--- src/rtl/machine_timer_if.sv ---
// Bus-matrix side of the machine timer: decoded active-low write strobes and
// write data in, the four register read values and the timer interrupt out.
interface machine_timer_if;
  logic [31:0] data_i;
  logic        wrtimel_n;
  logic        wrtimeh_n;
  logic        wrtimecmpl_n;
  logic        wrtimecmph_n;
  logic [31:0] mtimerl_o;
  logic [31:0] mtimerh_o;
  logic [31:0] mtimecmpl_o;
  logic [31:0] mtimecmph_o;
  logic        timer_int;

  modport master (
    output data_i, wrtimel_n, wrtimeh_n, wrtimecmpl_n, wrtimecmph_n,
    input  mtimerl_o, mtimerh_o, mtimecmpl_o, mtimecmph_o, timer_int
  );

  modport slave (
    input  data_i, wrtimel_n, wrtimeh_n, wrtimecmpl_n, wrtimecmph_n,
    output mtimerl_o, mtimerh_o, mtimecmpl_o, mtimecmph_o, timer_int
  );
endinterface

--- src/rtl/machine_timer.sv ---
// RISC-V machine timer (mtime/mtimecmp) with registered level interrupt.
// Optional prescaler is built when MTIMER_PRESCALE_EN is defined.
module machine_timer #(
  parameter int unsigned PRESCALE = 16
) (
  input logic           clk,
  input logic           rst_n,
  machine_timer_if.slave bus
);

  if (PRESCALE < 2 || PRESCALE > 65536) begin : g_bad_prescale
    $error("machine_timer: PRESCALE must be within 2..65536");
  end

  logic [63:0] mtime;
  logic [63:0] mtime_nxt;
  logic [63:0] mtimecmp;
  logic [63:0] mtimecmp_nxt;
  logic        timer_int_q;
  logic        mtime_wr;
  logic        tick;

  // Any mtime write suppresses the increment and restarts the prescaler.
  assign mtime_wr = ~bus.wrtimel_n | ~bus.wrtimeh_n;

`ifdef MTIMER_PRESCALE_EN
  localparam int unsigned    CW   = $clog2(PRESCALE);
  localparam logic [CW-1:0] LAST = CW'(PRESCALE - 1);

  logic [CW-1:0] presc;
  logic [CW-1:0] presc_nxt;

  always_comb begin
    presc_nxt = presc + CW'(1);
    tick      = 1'b0;
    if (mtime_wr) begin
      presc_nxt = '0;
    end else if (presc == LAST) begin
      presc_nxt = '0;
      tick      = 1'b1;
    end
  end

  always_ff @(posedge clk or negedge rst_n) begin
    if (!rst_n) begin
      presc <= '0;
    end else begin
      presc <= presc_nxt;
    end
  end
`else
  assign tick = ~mtime_wr;
`endif

  always_comb begin
    mtime_nxt = mtime;
    if (tick) begin
      mtime_nxt = mtime + 64'd1;
    end
    if (!bus.wrtimel_n) begin
      mtime_nxt[31:0] = bus.data_i;
    end
    if (!bus.wrtimeh_n) begin
      mtime_nxt[63:32] = bus.data_i;
    end
  end

  always_comb begin
    mtimecmp_nxt = mtimecmp;
    if (!bus.wrtimecmpl_n) begin
      mtimecmp_nxt[31:0] = bus.data_i;
    end
    if (!bus.wrtimecmph_n) begin
      mtimecmp_nxt[63:32] = bus.data_i;
    end
  end

  // The interrupt samples the pre-edge register values, so it lags by one cycle.
  always_ff @(posedge clk or negedge rst_n) begin
    if (!rst_n) begin
      mtime       <= '0;
      mtimecmp    <= '1;
      timer_int_q <= 1'b0;
    end else begin
      mtime       <= mtime_nxt;
      mtimecmp    <= mtimecmp_nxt;
      timer_int_q <= (mtime >= mtimecmp);
    end
  end

  assign bus.mtimerl_o   = mtime[31:0];
  assign bus.mtimerh_o   = mtime[63:32];
  assign bus.mtimecmpl_o = mtimecmp[31:0];
  assign bus.mtimecmph_o = mtimecmp[63:32];
  assign bus.timer_int   = timer_int_q;

endmodule

--- src/flat_wrapper.sv ---
// flat-port wrapper written by rule: the top's interface ports become plain ports
module machine_timer_flat 
#(
  parameter int unsigned PRESCALE = 16
)
  (clk, rst_n, bus_data_i, bus_wrtimel_n, bus_wrtimeh_n, bus_wrtimecmpl_n, bus_wrtimecmph_n, bus_mtimerl_o, bus_mtimerh_o, bus_mtimecmpl_o, bus_mtimecmph_o, bus_timer_int);
  machine_timer_if bus_i ();
  input logic clk;
  input logic rst_n;
  input wire logic [$bits(bus_i.data_i)-1:0] bus_data_i;
  input wire logic [$bits(bus_i.wrtimel_n)-1:0] bus_wrtimel_n;
  input wire logic [$bits(bus_i.wrtimeh_n)-1:0] bus_wrtimeh_n;
  input wire logic [$bits(bus_i.wrtimecmpl_n)-1:0] bus_wrtimecmpl_n;
  input wire logic [$bits(bus_i.wrtimecmph_n)-1:0] bus_wrtimecmph_n;
  output wire logic [$bits(bus_i.mtimerl_o)-1:0] bus_mtimerl_o;
  output wire logic [$bits(bus_i.mtimerh_o)-1:0] bus_mtimerh_o;
  output wire logic [$bits(bus_i.mtimecmpl_o)-1:0] bus_mtimecmpl_o;
  output wire logic [$bits(bus_i.mtimecmph_o)-1:0] bus_mtimecmph_o;
  output wire logic [$bits(bus_i.timer_int)-1:0] bus_timer_int;
  assign bus_i.data_i = bus_data_i;
  assign bus_i.wrtimel_n = bus_wrtimel_n;
  assign bus_i.wrtimeh_n = bus_wrtimeh_n;
  assign bus_i.wrtimecmpl_n = bus_wrtimecmpl_n;
  assign bus_i.wrtimecmph_n = bus_wrtimecmph_n;
  assign bus_mtimerl_o = bus_i.mtimerl_o;
  assign bus_mtimerh_o = bus_i.mtimerh_o;
  assign bus_mtimecmpl_o = bus_i.mtimecmpl_o;
  assign bus_mtimecmph_o = bus_i.mtimecmph_o;
  assign bus_timer_int = bus_i.timer_int;
  machine_timer #(.PRESCALE(PRESCALE)) u_core (.clk(clk), .rst_n(rst_n), .bus(bus_i));
endmodule
--- config.mk ---
export PLATFORM = ihp-sg13g2
export DESIGN_NAME = machine_timer_flat
export DESIGN_NICKNAME = d
export VERILOG_FILES = /design/src/rtl/machine_timer_if.sv /design/src/rtl/machine_timer.sv /design/src/flat_wrapper.sv
export SDC_FILE = /design/constraint.sdc
export NUM_CORES = 1
export LEC_CHECK = 0
export ABC_AREA = 1
export CAP_MARGIN = 20
export CORE_MARGIN = 20
export CORE_UTILIZATION = 45
export DETAILED_ROUTE_END_ITERATION = 7
export DONT_BUFFER_PORTS = 1
export MAX_ROUTING_LAYER = Metal4
export PLACE_DENSITY = 0.69
export SYNTH_ARGS = -nofsm -noshare
export SYNTH_HDL_FRONTEND = slang
export SYNTH_SLANG_ARGS = --single-unit
--- constraint.sdc ---
create_clock -name clk -period 3.8 [get_ports clk]
set_clock_uncertainty 0.15 [all_clocks]
set_input_delay 0.76 -clock clk [delete_from_list [all_inputs] [get_ports clk]]
set_output_delay 0.76 -clock clk [all_outputs]
set_load 0.02 [all_outputs]
### Word level (Yosys, flattened, before mapping)

Cells that the tools add are included.

| word-level totals | value |
|---|---|
| register bits | 129 |
| input bits | 38 |
| logic and storage cells | 15 |

| cells by class | value |
|---|---|
| add/sub/neg operators | 1 |
| order comparisons | 1 |
| eq/ne operators | 2 |
| multiplexer cells | 3 |
| bitwise gates (word level) | 3 |

Operators with widths:

| kind | number |
|---|---|
| adder 64 x 1 -> 64 bit, second input constant | 1 |
| greater-or-equal comparator 64 bit | 1 |
| two-way mux 32 bit | 2 |
| two-way mux 64 bit | 1 |
| != test 2 bit, second input constant | 2 |
| NOT 1 bit | 2 |
| OR 1 bit | 1 |

### Logic depth before layout (Yosys ltp)

Gate-level depths: netlist of run 1.

| logic depth | value |
|---|---|
| depth in word-level cells | 4 |
| mapped depth | 22 |
| depth with buffers taken out | 20 |

### Worst setup path before layout of run 1

Ideal clock, no wire load.

| path | value |
|---|---|
| path kind | register -> register |
| start | reg u_core.mtime[0] |
| end | reg u_core.mtime[58] |
| library setup time | 0.119 ns |
| data arrival time | 2.495 ns |
| slack | 1.036 ns |
| cell stages (with the launch flop) | 23 |
| path buffers | 2 |
| clock period less this slack | 2.764 ns |
| cells stage by stage | dfrbpq_1 > nand2_2 > nor3_2 > nand4_1 > nor3_2 > nand4_1 > buf_4 > nor3_2 > nand4_1 > buf_4 > nor3_2 > nand2_2 > nor3_2 > nand2b_2 > nor2_2 > nand3_1 > nor2_2 > nand2_2 > nor2_2 > nand2_2 > nand2_2 > nand3_1 > nand2_1 |

| between the ends | value |
|---|---|
| word-level cells in the longest chain between the ends | 3 |

RTL lines:

| element | line | source |
|---|---|---|
| start, declared | machine_timer.sv:15 | `logic [63:0] mtime;` |
| start signal, assigned | machine_timer.sv:85 | `mtime <= mtime_nxt;` |
| adder 64 x 1 -> 64 bit | machine_timer.sv:58 | `mtime_nxt = mtime + 64'd1;` |
| two-way mux 64 bit | machine_timer.sv:57 | `if (tick) begin` |
| two-way mux 32 bit | machine_timer.sv:63 | `if (!bus.wrtimeh_n) begin` |

No other way between the ends. The select of a mux whose other input is x is not followed.
A chain may end at the register's enable or synchronous reset.

### Worst setup path after layout of run 1

Ends and elaborated chain as after synthesis.

==> results of run 1 <==
## registers in the layout (all words and copies together) (netlist names)
name,flops
u_core.mtimecmp,64
u_core.mtime,64
u_core.bus.timer_int,1
## cell type report
class | instances | area [um^2] | area share [%]
Sequential cell | 129 | 6320 | 42.3
Multi-Input combinational cell | 662 | 6090 | 40.8
Clock buffer | 49 | 1500 | 10.1
Inverter | 148 | 807 | 5.40
Timing Repair Buffer | 28 | 210 | 1.41
Clock inverter | 1 | 5.44 | 0.0364
## worst max-delay path: cells and delay by family (launching register included)
family | cells | cell delay [ns]
flip-flops | 1 | 0.27
buffers and inverters | 2 | 0.28
AND/OR/NAND/NOR | 20 | 2.60
## per-layer routing
layer,vias to the layer above,track usage [%]
Metal2,3237,24.1
Metal5,-,-
Metal3,206,15.3
Metal4,0,0
Metal1,3433,-
## cell families after synthesis
family	Yosys count
simple gates	354
compound gates	270
buf+inv	208
flops	129
xor+xnor	38
## synthesized netlist by cell type
| cell | n | share of area (%) |
|---|---|---|
| a21o_1 | 2 | 0.19 |
| a21oi_1 | 24 | 1.6 |
| a221oi_1 | 7 | 0.74 |
| a22oi_1 | 69 | 5.5 |
| and2_1 | 5 | 0.33 |
| buf_1 | 57 | 3.0 |
| buf_2 | 1 | 0.066 |
| buf_4 | 2 | 0.21 |
| dfrbpq_1 | 129 | 46 |
| inv_1 | 147 | 5.9 |
| inv_2 | 1 | 0.053 |
| nand2_1 | 182 | 9.7 |
| nand2_2 | 6 | 0.48 |
| nand2b_1 | 8 | 0.53 |
| nand2b_2 | 2 | 0.21 |
| nand3_1 | 30 | 2.0 |
| nand3b_1 | 6 | 0.56 |
| nand4_1 | 12 | 0.96 |
| nor2_1 | 57 | 3.0 |
| nor2_2 | 4 | 0.32 |
| nor2b_1 | 6 | 0.40 |
| nor2b_2 | 2 | 0.19 |
| nor3_1 | 22 | 1.5 |
| nor3_2 | 8 | 0.96 |
| nor4_1 | 4 | 0.32 |
| o21ai_1 | 168 | 11 |
| xnor2_1 | 36 | 3.8 |
| xor2_1 | 2 | 0.21 |
## worst paths after layout
| check | from | to | slack [ns] | cells past startpoint |
|---|---|---|---|---|
| setup / recovery | u_core.mtime[0]$_DFFE_PN0P_ | u_core.mtime[58]$_DFFE_PN0P_ | 0.36 | 22 |
| hold / removal | u_core.mtimecmp[24]$_DFFE_PN1N_ | u_core.mtimecmp[24]$_DFFE_PN1N_ | 0.13 | 2 |
| setup reg to reg | u_core.mtime[0]$_DFFE_PN0P_ | u_core.mtime[58]$_DFFE_PN0P_ | 0.36 | 22 |
| hold reg to reg | u_core.mtimecmp[24]$_DFFE_PN1N_ | u_core.mtimecmp[24]$_DFFE_PN1N_ | 0.13 | 2 |
| max in group asynchronous | rst_n | u_core.mtime[7]$_DFFE_PN0P_ | 2.96 | 0 |
| min in group asynchronous | rst_n | u_core.mtimecmp[23]$_DFFE_PN1N_ | 0.37 | 0 |
## report_power, final
part / internal, W / switching (W)
clock: 0.00125 / 0.000515
sequential: 0.00197 / 0.000159
combinational: 0.000114 / 0.000222
## per-stage QoR
step | setup WS [ns] | power, W | hold WS [ns] | instances
2_1_floorplan | 1.04 | 0.00238 | 0.113 | 999
3_3_place_gp | 0.454 | 0.00247 | 0.121 | 966
3_5_place_dp | 0.304 | 0.00248 | 0.126 | 966
4_1_cts | 0.261 | 0.00424 | 0.133 | 1016
5_1_grt | 0.0283 | 0.00437 | 0.148 | 1017
6_report | 0.361 | 0.00423 | 0.132 | 1017
## repair_timing
action,CTS,global route
setup endpoints to repair,0,6
setup buffers,0,1
resized for setup,0,0
==> impl_metrics.csv, run 1 <==
group,metric,value,unit
finish,nets,1056,
setup_path,cp-end-kind,"flop",
routing,viasPerCell,6.76,
setup_path,crit_type,"reg2reg",
routing,num_vias,6876,
synthesis,syn_nets,1037,
finish,final_util,50.6,%
place,portBuffers,0,
place,gp_congestion,0.670,
pwr,ir_drop,0.00243,V
timing,fmax,0.291,GHz
flow_run,maxCapViolCount,0,
timing,tightestPinTransition,0.352,ns
synthesis,muxShareOfSynthArea,0,%
clocking,hold_buffers,0,
clocking,h-tree-depth,5,
pwr,cellPowerDensity,283,mW/mm^2
routing,drc,0,
setup_path,worstPathRequired,3.90,ns
grt,first_global_vias,6782,
synthesis,synth_xor_area_share,4.03,%
setup_path,critPathMaxStageDelay,0.27,ns
floorplanning,die_x,214,um
floorplanning,dieArea,0.0459,mm^2
clocking,clkTransAtPathRegs,0.03,ns
floorplanning,coreArea,0.0296,mm^2
routing,drt-total-wl,33300,um
timing,drv_fanout,1,
finish,diodes,0,
clocking,cts_root_buf,"buf_8",
floorplanning,rows,45,
clocking,clock-sinks,129,
routing,metal3_length,14900,um
synthesis,synthCells,999,
place,dp_hpwl,25000,um
grt,grt_max_degree,130,
routing,drt_first_iter_violations,339,
finish,final_common_cell,"nand2_1",
timing,setup_tns,0,ns
timing,fin_crit,3.44,ns
synthesis,ys_types,28,
run_status,violations,"fanout limit",
finish,fin_area,0.0149,mm^2
timing,min_period_over_period,90.5,%
routing,route.metal4.wl,1400,um
timing,slew_headroom,86.0,%
run_status,status,"complete, but fails checks",
synthesis,yosysWarnings,1,
grt,grt_pass1_wl,49500,um
finish,fillers,1692,
synthesis,synth_seq_cells,129,
synthesis,synth-simple-area-share,21.4,%
pwr,p_leak,998,nW
place,placed_area,0.0134,mm^2
setup_path,crit_fanout,6,
synthesis,synth_area_per_cell,13.7,um^2
finish,area_growth_syn_to_layout,9.28,%
synthesis,ys_seq_area_share,46.2,%
timing,hold_viol_final,0,
routing,metal2_length,17000,um
timing,setup_viol,0,
clocking,cts_tree,"done",
finish,drive_gt1_share,7.18,%
setup_path,crit_path_start_kind,"flop",
clocking,insertion_delay,0.37,ns
clocking,clock_path_buffers,3,
floorplanning,die_h,214,um
grt,antenna_found_initial,0,
routing,dr.max_layer_used,"Metal4",
synthesis,netlist_area,0.0137,mm^2
setup_path,cp_cell_sequence,"nand2_2 -> nor3_2 -> nand4_1 -> nor3_2 -> nand4_1 -> buf_4 -> nor3_2 -> nand4_1 -> buf_1 -> nor3_2 -> nand2_2 -> nor3_2 -> nand2b_2 -> nor2_2 -> nand3_1 -> nor2_2 -> nand2_2 -> nor2_2 -> nand2_2 -> nand2_2 -> nand3_1 -> nand2_1",
timing,slew_violations,0,
timing,rsz0062_at_grt,"false",
grt,gr-total-overflow,0,
floorplanning,nWellTaps,0,
floorplanning,io_pins,167,
grt,grt_use_total,13.3,%
finish,final_cell_mix,"182 x nand2_1, 168 x o21ai_1, 148 x inv_1, 129 x dfrbpq_1, 69 x a22oi_1",
synthesis,synth_compound_gate_area_share,19.1,%
routing,first_pass_iters,5,
floorplanning,start_util,46.3,%
routing,wl_per_cell,32.8,um
synthesis,synth_comb_area_leader,"simple AND/OR/NAND/NOR gates",
hold_path,worstHoldPathType,"reg2reg",
setup_path,worstPathArrival,3.53,ns
setup_path,critical_path.slowest_cell,"dfrbpq_1",
routing,final_antenna_net_count,0,
clocking,cts-buffers-inserted,49,
No activity file was read; power rests on OpenSTA's default activity.
==> inputs of run 2 (changes only) <==
Settings changed: CORE_ASPECT_RATIO from default to 1.4, GPL_ROUTABILITY_DRIVEN from default to 0, RECOVER_POWER from default to 25.
==> impl_metrics.csv, run 2 (synthesis gave the netlist of run 1 again) <==
group,metric,value,unit
finish,fillers,1724,
timing,min_period_over_period,89.3,%
clocking,insertion_delay,0.37,ns
floorplanning,start_util,46.5,%
grt,gr-total-overflow,0,
setup_path,crit_top_cell,"nor3_2",
floorplanning,die_x,187,um
timing,slew_violations,0,
grt,grt_use_total,13.1,%
floorplanning,nWellTaps,0,
clocking,clock_path_buffers,3,
routing,drc,0,
run_status,status,"complete, but fails checks",
clocking,clock-sinks,129,
setup_path,cp-end-kind,"flop",
timing,hold_viol_final,0,
setup_path,cp_cell_sequence,"nand2_2 -> nor3_2 -> nand4_1 -> buf_1 -> nor3_2 -> nand4_1 -> nor3_2 -> nand4_1 -> nor3_2 -> nand2_2 -> nor3_2 -> nand2b_2 -> nor2b_2 -> nand4_1 -> nor2_2 -> nand2_1 -> o21ai_1 -> nand3_1 -> nand2_1",
pwr,ir_drop,0.00679,V
clocking,h-tree-depth,5,
clocking,clkTransAtPathRegs,0.02,ns
routing,drt-total-wl,32900,um
clocking,cts_tree,"done",
floorplanning,dieArea,0.0461,mm^2
finish,stdcell_count,1018,
pwr,p_leak,984,nW
grt,antenna_found_initial,0,
routing,drt_first_iter_violations,405,
routing,final_antenna_net_count,0,
floorplanning,rows,53,
setup_path,cp_top_family,"simple AND/OR/NAND/NOR gates",
timing,setup_tns,0,ns
pwr,cellPowerDensity,282,mW/mm^2
timing,setup_viol,0,
run_status,violations,"fanout limit",
place,dp_hpwl,25100,um
setup_path,worstPathRequired,3.90,ns
finish,drive_gt1_share,7.07,%
timing,fmax,0.295,GHz
timing,slew_headroom,80.8,%
finish,final_util,50.8,%
place,portBuffers,0,
finish,seq_area,0.00632,mm^2
grt,grt_pass1_wl,49600,um
pwr,power,0.00422,W
clocking,hold_buffers,0,
finish,diodes,0,
grt,first_global_vias,6683,
setup_path,worstPathArrival,3.49,ns
finish,fin_area,0.0149,mm^2
clocking,cts_root_buf,"buf_8",
clocking,cts-buffers-inserted,49,
grt,grt_max_degree,130,
timing,fin_crit,3.39,ns
setup_path,worst-path-buf-inv,1,
finish,final_cell_mix,"182 x nand2_1, 168 x o21ai_1, 148 x inv_1, 129 x dfrbpq_1, 69 x a22oi_1",
routing,wl_per_cell,32.3,um
setup_path,crit_fanout,5,
routing,first_pass_iters,5,
finish,multi_input_area,0.00609,mm^2
floorplanning,io_pins,167,
timing,drv_fanout,1,
clocking,cts_setup_buffers,0,
routing,viasPerCell,6.73,
place,place_inst,968,
timing,rsz0062_at_grt,"false",
floorplanning,coreArea,0.0294,mm^2
finish,nets,1057,
setup_path,critPathMaxStageDelay,0.29,ns
finish,area_growth_syn_to_layout,9.28,%
timing,tightestPinTransition,0.481,ns
clocking,postCtsResizedCells,0,
setup_path,crit_path_start_kind,"flop",
setup_path,crit_type,"reg2reg",
floorplanning,die_h,246,um
place,placed_area,0.0134,mm^2
flow_run,maxCapViolCount,0,
setup_path,critical_path.slowest_cell,"dfrbpq_1",
routing,num_vias,6849,
hold_path,worstHoldPathType,"reg2reg",
finish,final_common_cell,"nand2_1",
-- run 2: through the flow --
step | hold slack, ns | setup slack, ns
after floorplan | 0.113 | 1.04
after global placement | 0.121 | 0.566
after detailed placement | 0.126 | 0.430
after CTS | 0.133 | 0.424
after global routing | 0.148 | 0.0419
final | 0.129 | 0.407
-- run 2: final timing paths --
path	endpoint	from	depth (start not counted)	slack (ns)
worst min-delay path	u_core.mtimecmp[5]$_DFFE_PN1N_	u_core.mtimecmp[5]$_DFFE_PN1N_	2	0.13
max in group asynchronous	u_core.mtime[20]$_DFFE_PN0P_	rst_n	0	3.03
worst max-delay path	u_core.mtime[61]$_DFFE_PN0P_	u_core.mtime[0]$_DFFE_PN0P_	19	0.41
worst min register to register	u_core.mtimecmp[5]$_DFFE_PN1N_	u_core.mtimecmp[5]$_DFFE_PN1N_	2	0.13
worst max register to register	u_core.mtime[61]$_DFFE_PN0P_	u_core.mtime[0]$_DFFE_PN0P_	19	0.41
min in group asynchronous	u_core.mtimecmp[27]$_DFFE_PN1N_	rst_n	0	0.35
-- run 2: area by class of cell --
class	instances	share of cell area [%]
repair buffers	29	1.41
inverters	148	5.40
clock inverters	1	0.0364
multi-input cells	662	40.8
flip-flops and latches	129	42.3
clock buffers	49	10.1
-- run 2: metal layers --
metal   wire length, um  track usage [%]  vias up
Metal1                -                -     3450
Metal2            17300             24.0     3246
Metal3            14500             14.7      153
Metal4             1090            0.212        0
Metal5                0                -        -
-- run 2: power by group --
| group | internal, W | switching, W |
|---|---|---|
| clock | 0.00125 | 0.000510 |
| combinational | 0.000114 | 0.000217 |
| sequential | 0.00197 | 0.000160 |
| total | 0.00333 | 0.000886 |
-- run 2: tightest hold or removal path, stage by stage, from the launching register on --
cell	delay, ns
dfrbpq_1	0.17
nand2_1	0.03
o21ai_1	0.04
==> inputs of run 3 (changes only) <==
Clock period 3.8 ns to 3.4 ns, I/O delays scaled along.
==> impl_metrics.csv, run 3 (synthesis gave the netlist of run 1 again) <==
group,metric,value,unit
run_status,status,"complete, but fails checks",
run_status,violations,"fanout limit",
place,place_inst,968,
timing,min_period_over_period,92.2,%
timing,slew_violations,0,
timing,setup_slack,0.264,ns
routing,drt-total-wl,33400,um
floorplanning,nWellTaps,0,
setup_path,worstPathRequired,3.49,ns
grt,metal3_usage,14.4,%
floorplanning,coreArea,0.0294,mm^2
timing,fin_crit,3.14,ns
hold_path,whs_path_depth,2,
finish,drive_gt1_share,7.42,%
clocking,hold_buffers,0,
pwr,p_leak,970,nW
routing,final_antenna_net_count,0,
finish,fin_area,0.0150,mm^2
grt,antenna_found_initial,0,
routing,viasPerCell,6.69,
clocking,h-tree-depth,5,
place,portBuffers,0,
floorplanning,die_x,187,um
timing,drv_fanout,1,
hold_path,min_from,"u_core.mtimecmp[43]$_DFFE_PN1N_",
setup_path,rr_endpoint,"u_core.mtime[61]$_DFFE_PN0P_",
grt,first_global_vias,6587,
grt,gr-total-overflow,0,
finish,final_cell_mix,"182 x nand2_1, 168 x o21ai_1, 148 x inv_1, 129 x dfrbpq_1, 69 x a22oi_1",
routing,wl_per_cell,32.6,um
timing,hold_viol_final,0,
timing,fmax,0.319,GHz
floorplanning,io_pins,167,
finish,area_growth_syn_to_layout,9.69,%
grt,grt_max_degree,130,
clocking,clock-sinks,129,
floorplanning,dieArea,0.0461,mm^2
grt,grt_use_total,13.2,%
clocking,clkTransAtPathRegs,0.02,ns
place,pre_cts_ws,0.101,ns
pwr,ir_drop,0.00602,V
routing,drc,0,
pwr,power,0.00472,W
clocking,clock_path_buffers,3,
timing,setup_viol,0,
floorplanning,start_util,46.5,%
finish,nets,1063,
floorplanning,rows,53,
finish,final_common_cell,"nand2_1",
place,placed_area,0.0134,mm^2
pwr,cellPowerDensity,315,mW/mm^2
setup_path,r2r_cells,22,
clocking,cts-buffers-inserted,49,
hold_path,holdPathEnd,"u_core.mtimecmp[43]$_DFFE_PN1N_",
timing,tightestPinTransition,0.522,ns
grt,grt_pass1_wl,49700,um
grt,grt.metal2_usage,24.9,%
hold_path,worstHoldPathType,"reg2reg",
setup_path,crit_fanout,5,
finish,diodes,0,
setup_path,startpoint,"u_core.mtime[1]$_DFFE_PN0P_",
flow_run,maxCapViolCount,0,
finish,stdcell_count,1024,
setup_path,cp-end-kind,"flop",
routing,num_vias,6855,
grt,top_usage_layer,"Metal2",
clocking,insertion_delay,0.37,ns
routing,first_pass_iters,4,
timing,slew_headroom,79.2,%
clocking,cts_tree,"done",
setup_path,crit_path_start_kind,"flop",
routing,drt_first_iter_violations,350,
setup_path,worstPathArrival,3.23,ns
clocking,cts_root_buf,"buf_8",
setup_path,rrSetupSlack,0.26,ns
grt,metal4_usage,0,%
timing,setup_tns,0,ns
setup_path,regToRegStartpoint,"u_core.mtime[1]$_DFFE_PN0P_",
finish,fillers,1768,
place,dp_hpwl,25200,um
setup_path,crit_type,"reg2reg",
floorplanning,die_h,246,um
## run 3: repair_timing
action | 4_1_cts | 5_1_grt
setup endpoints to repair | 0 | 16
resized for setup | 0 | 0
setup buffers | 0 | 6
## run 3: metal layers
| metal | up-vias | wire (um) |
|---|---|---|
| Metal1 | 3473 | - |
| Metal2 | 3231 | 18000 |
| Metal3 | 151 | 14500 |
| Metal4 | 0 | 896 |
| Metal5 | - | 0 |
## run 3: worst max-delay path by stage
stage,slack [ns],cells past startpoint,to
finish,0.26,22,u_core.mtime[61]$_DFFE_PN0P_
global route,-0.04,22,u_core.mtime[61]$_DFFE_PN0P_
CTS,0.07,18,u_core.mtime[61]$_DFFE_PN0P_
detailed placement,0.10,20,u_core.mtime[58]$_DFFE_PN0P_
global placement,0.22,20,u_core.mtime[58]$_DFFE_PN0P_
floorplan,0.64,22,u_core.mtime[58]$_DFFE_PN0P_
## run 3: layout make-up
| cell class | count | area, um^2 | share of cell area [%] |
|---|---|---|---|
| Clock buffer | 49 | 1500 | 10.0 |
| Inverter | 148 | 807 | 5.38 |
| Timing Repair Buffer | 35 | 267 | 1.78 |
| Multi-Input combinational cell | 662 | 6090 | 40.6 |
| Sequential cell | 129 | 6320 | 42.1 |
| Clock inverter | 1 | 5.44 | 0.0363 |
## run 3: critical path, stage by stage (launching register included)
cell,delay (ns)
dfrbpq_1,0.27
nand2_2,0.12
nor3_2,0.13
nand4_1,0.11
buf_2,0.12
nor3_2,0.16
nand4_1,0.14
buf_2,0.12
nor3_2,0.12
nand4_1,0.16
buf_4,0.12
nor3_2,0.14
nand2_2,0.12
nor3_2,0.14
nand2b_2,0.13
nor2b_2,0.09
nand4_1,0.11
buf_2,0.12
nor2_2,0.09
nand2_1,0.11
o21ai_1,0.11
nand3_1,0.08
nand2_1,0.04
## run 3: stage by stage
step / hold slack, ns / util [%]
finish: 0.131 / 51.0
global route: 0.147 / 51.0
CTS: 0.133 / 50.8
detailed placement: 0.125 / 45.6
global placement: 0.121 / 45.6
floorplan: 0.113 / -
## run 3: where the power goes
part           switching, W  internal (W)  total [W]
clock network      0.000575       0.00139    0.00197
registers          0.000176       0.00220    0.00238
logic              0.000247      0.000127   0.000375
total              0.000998       0.00372    0.00472
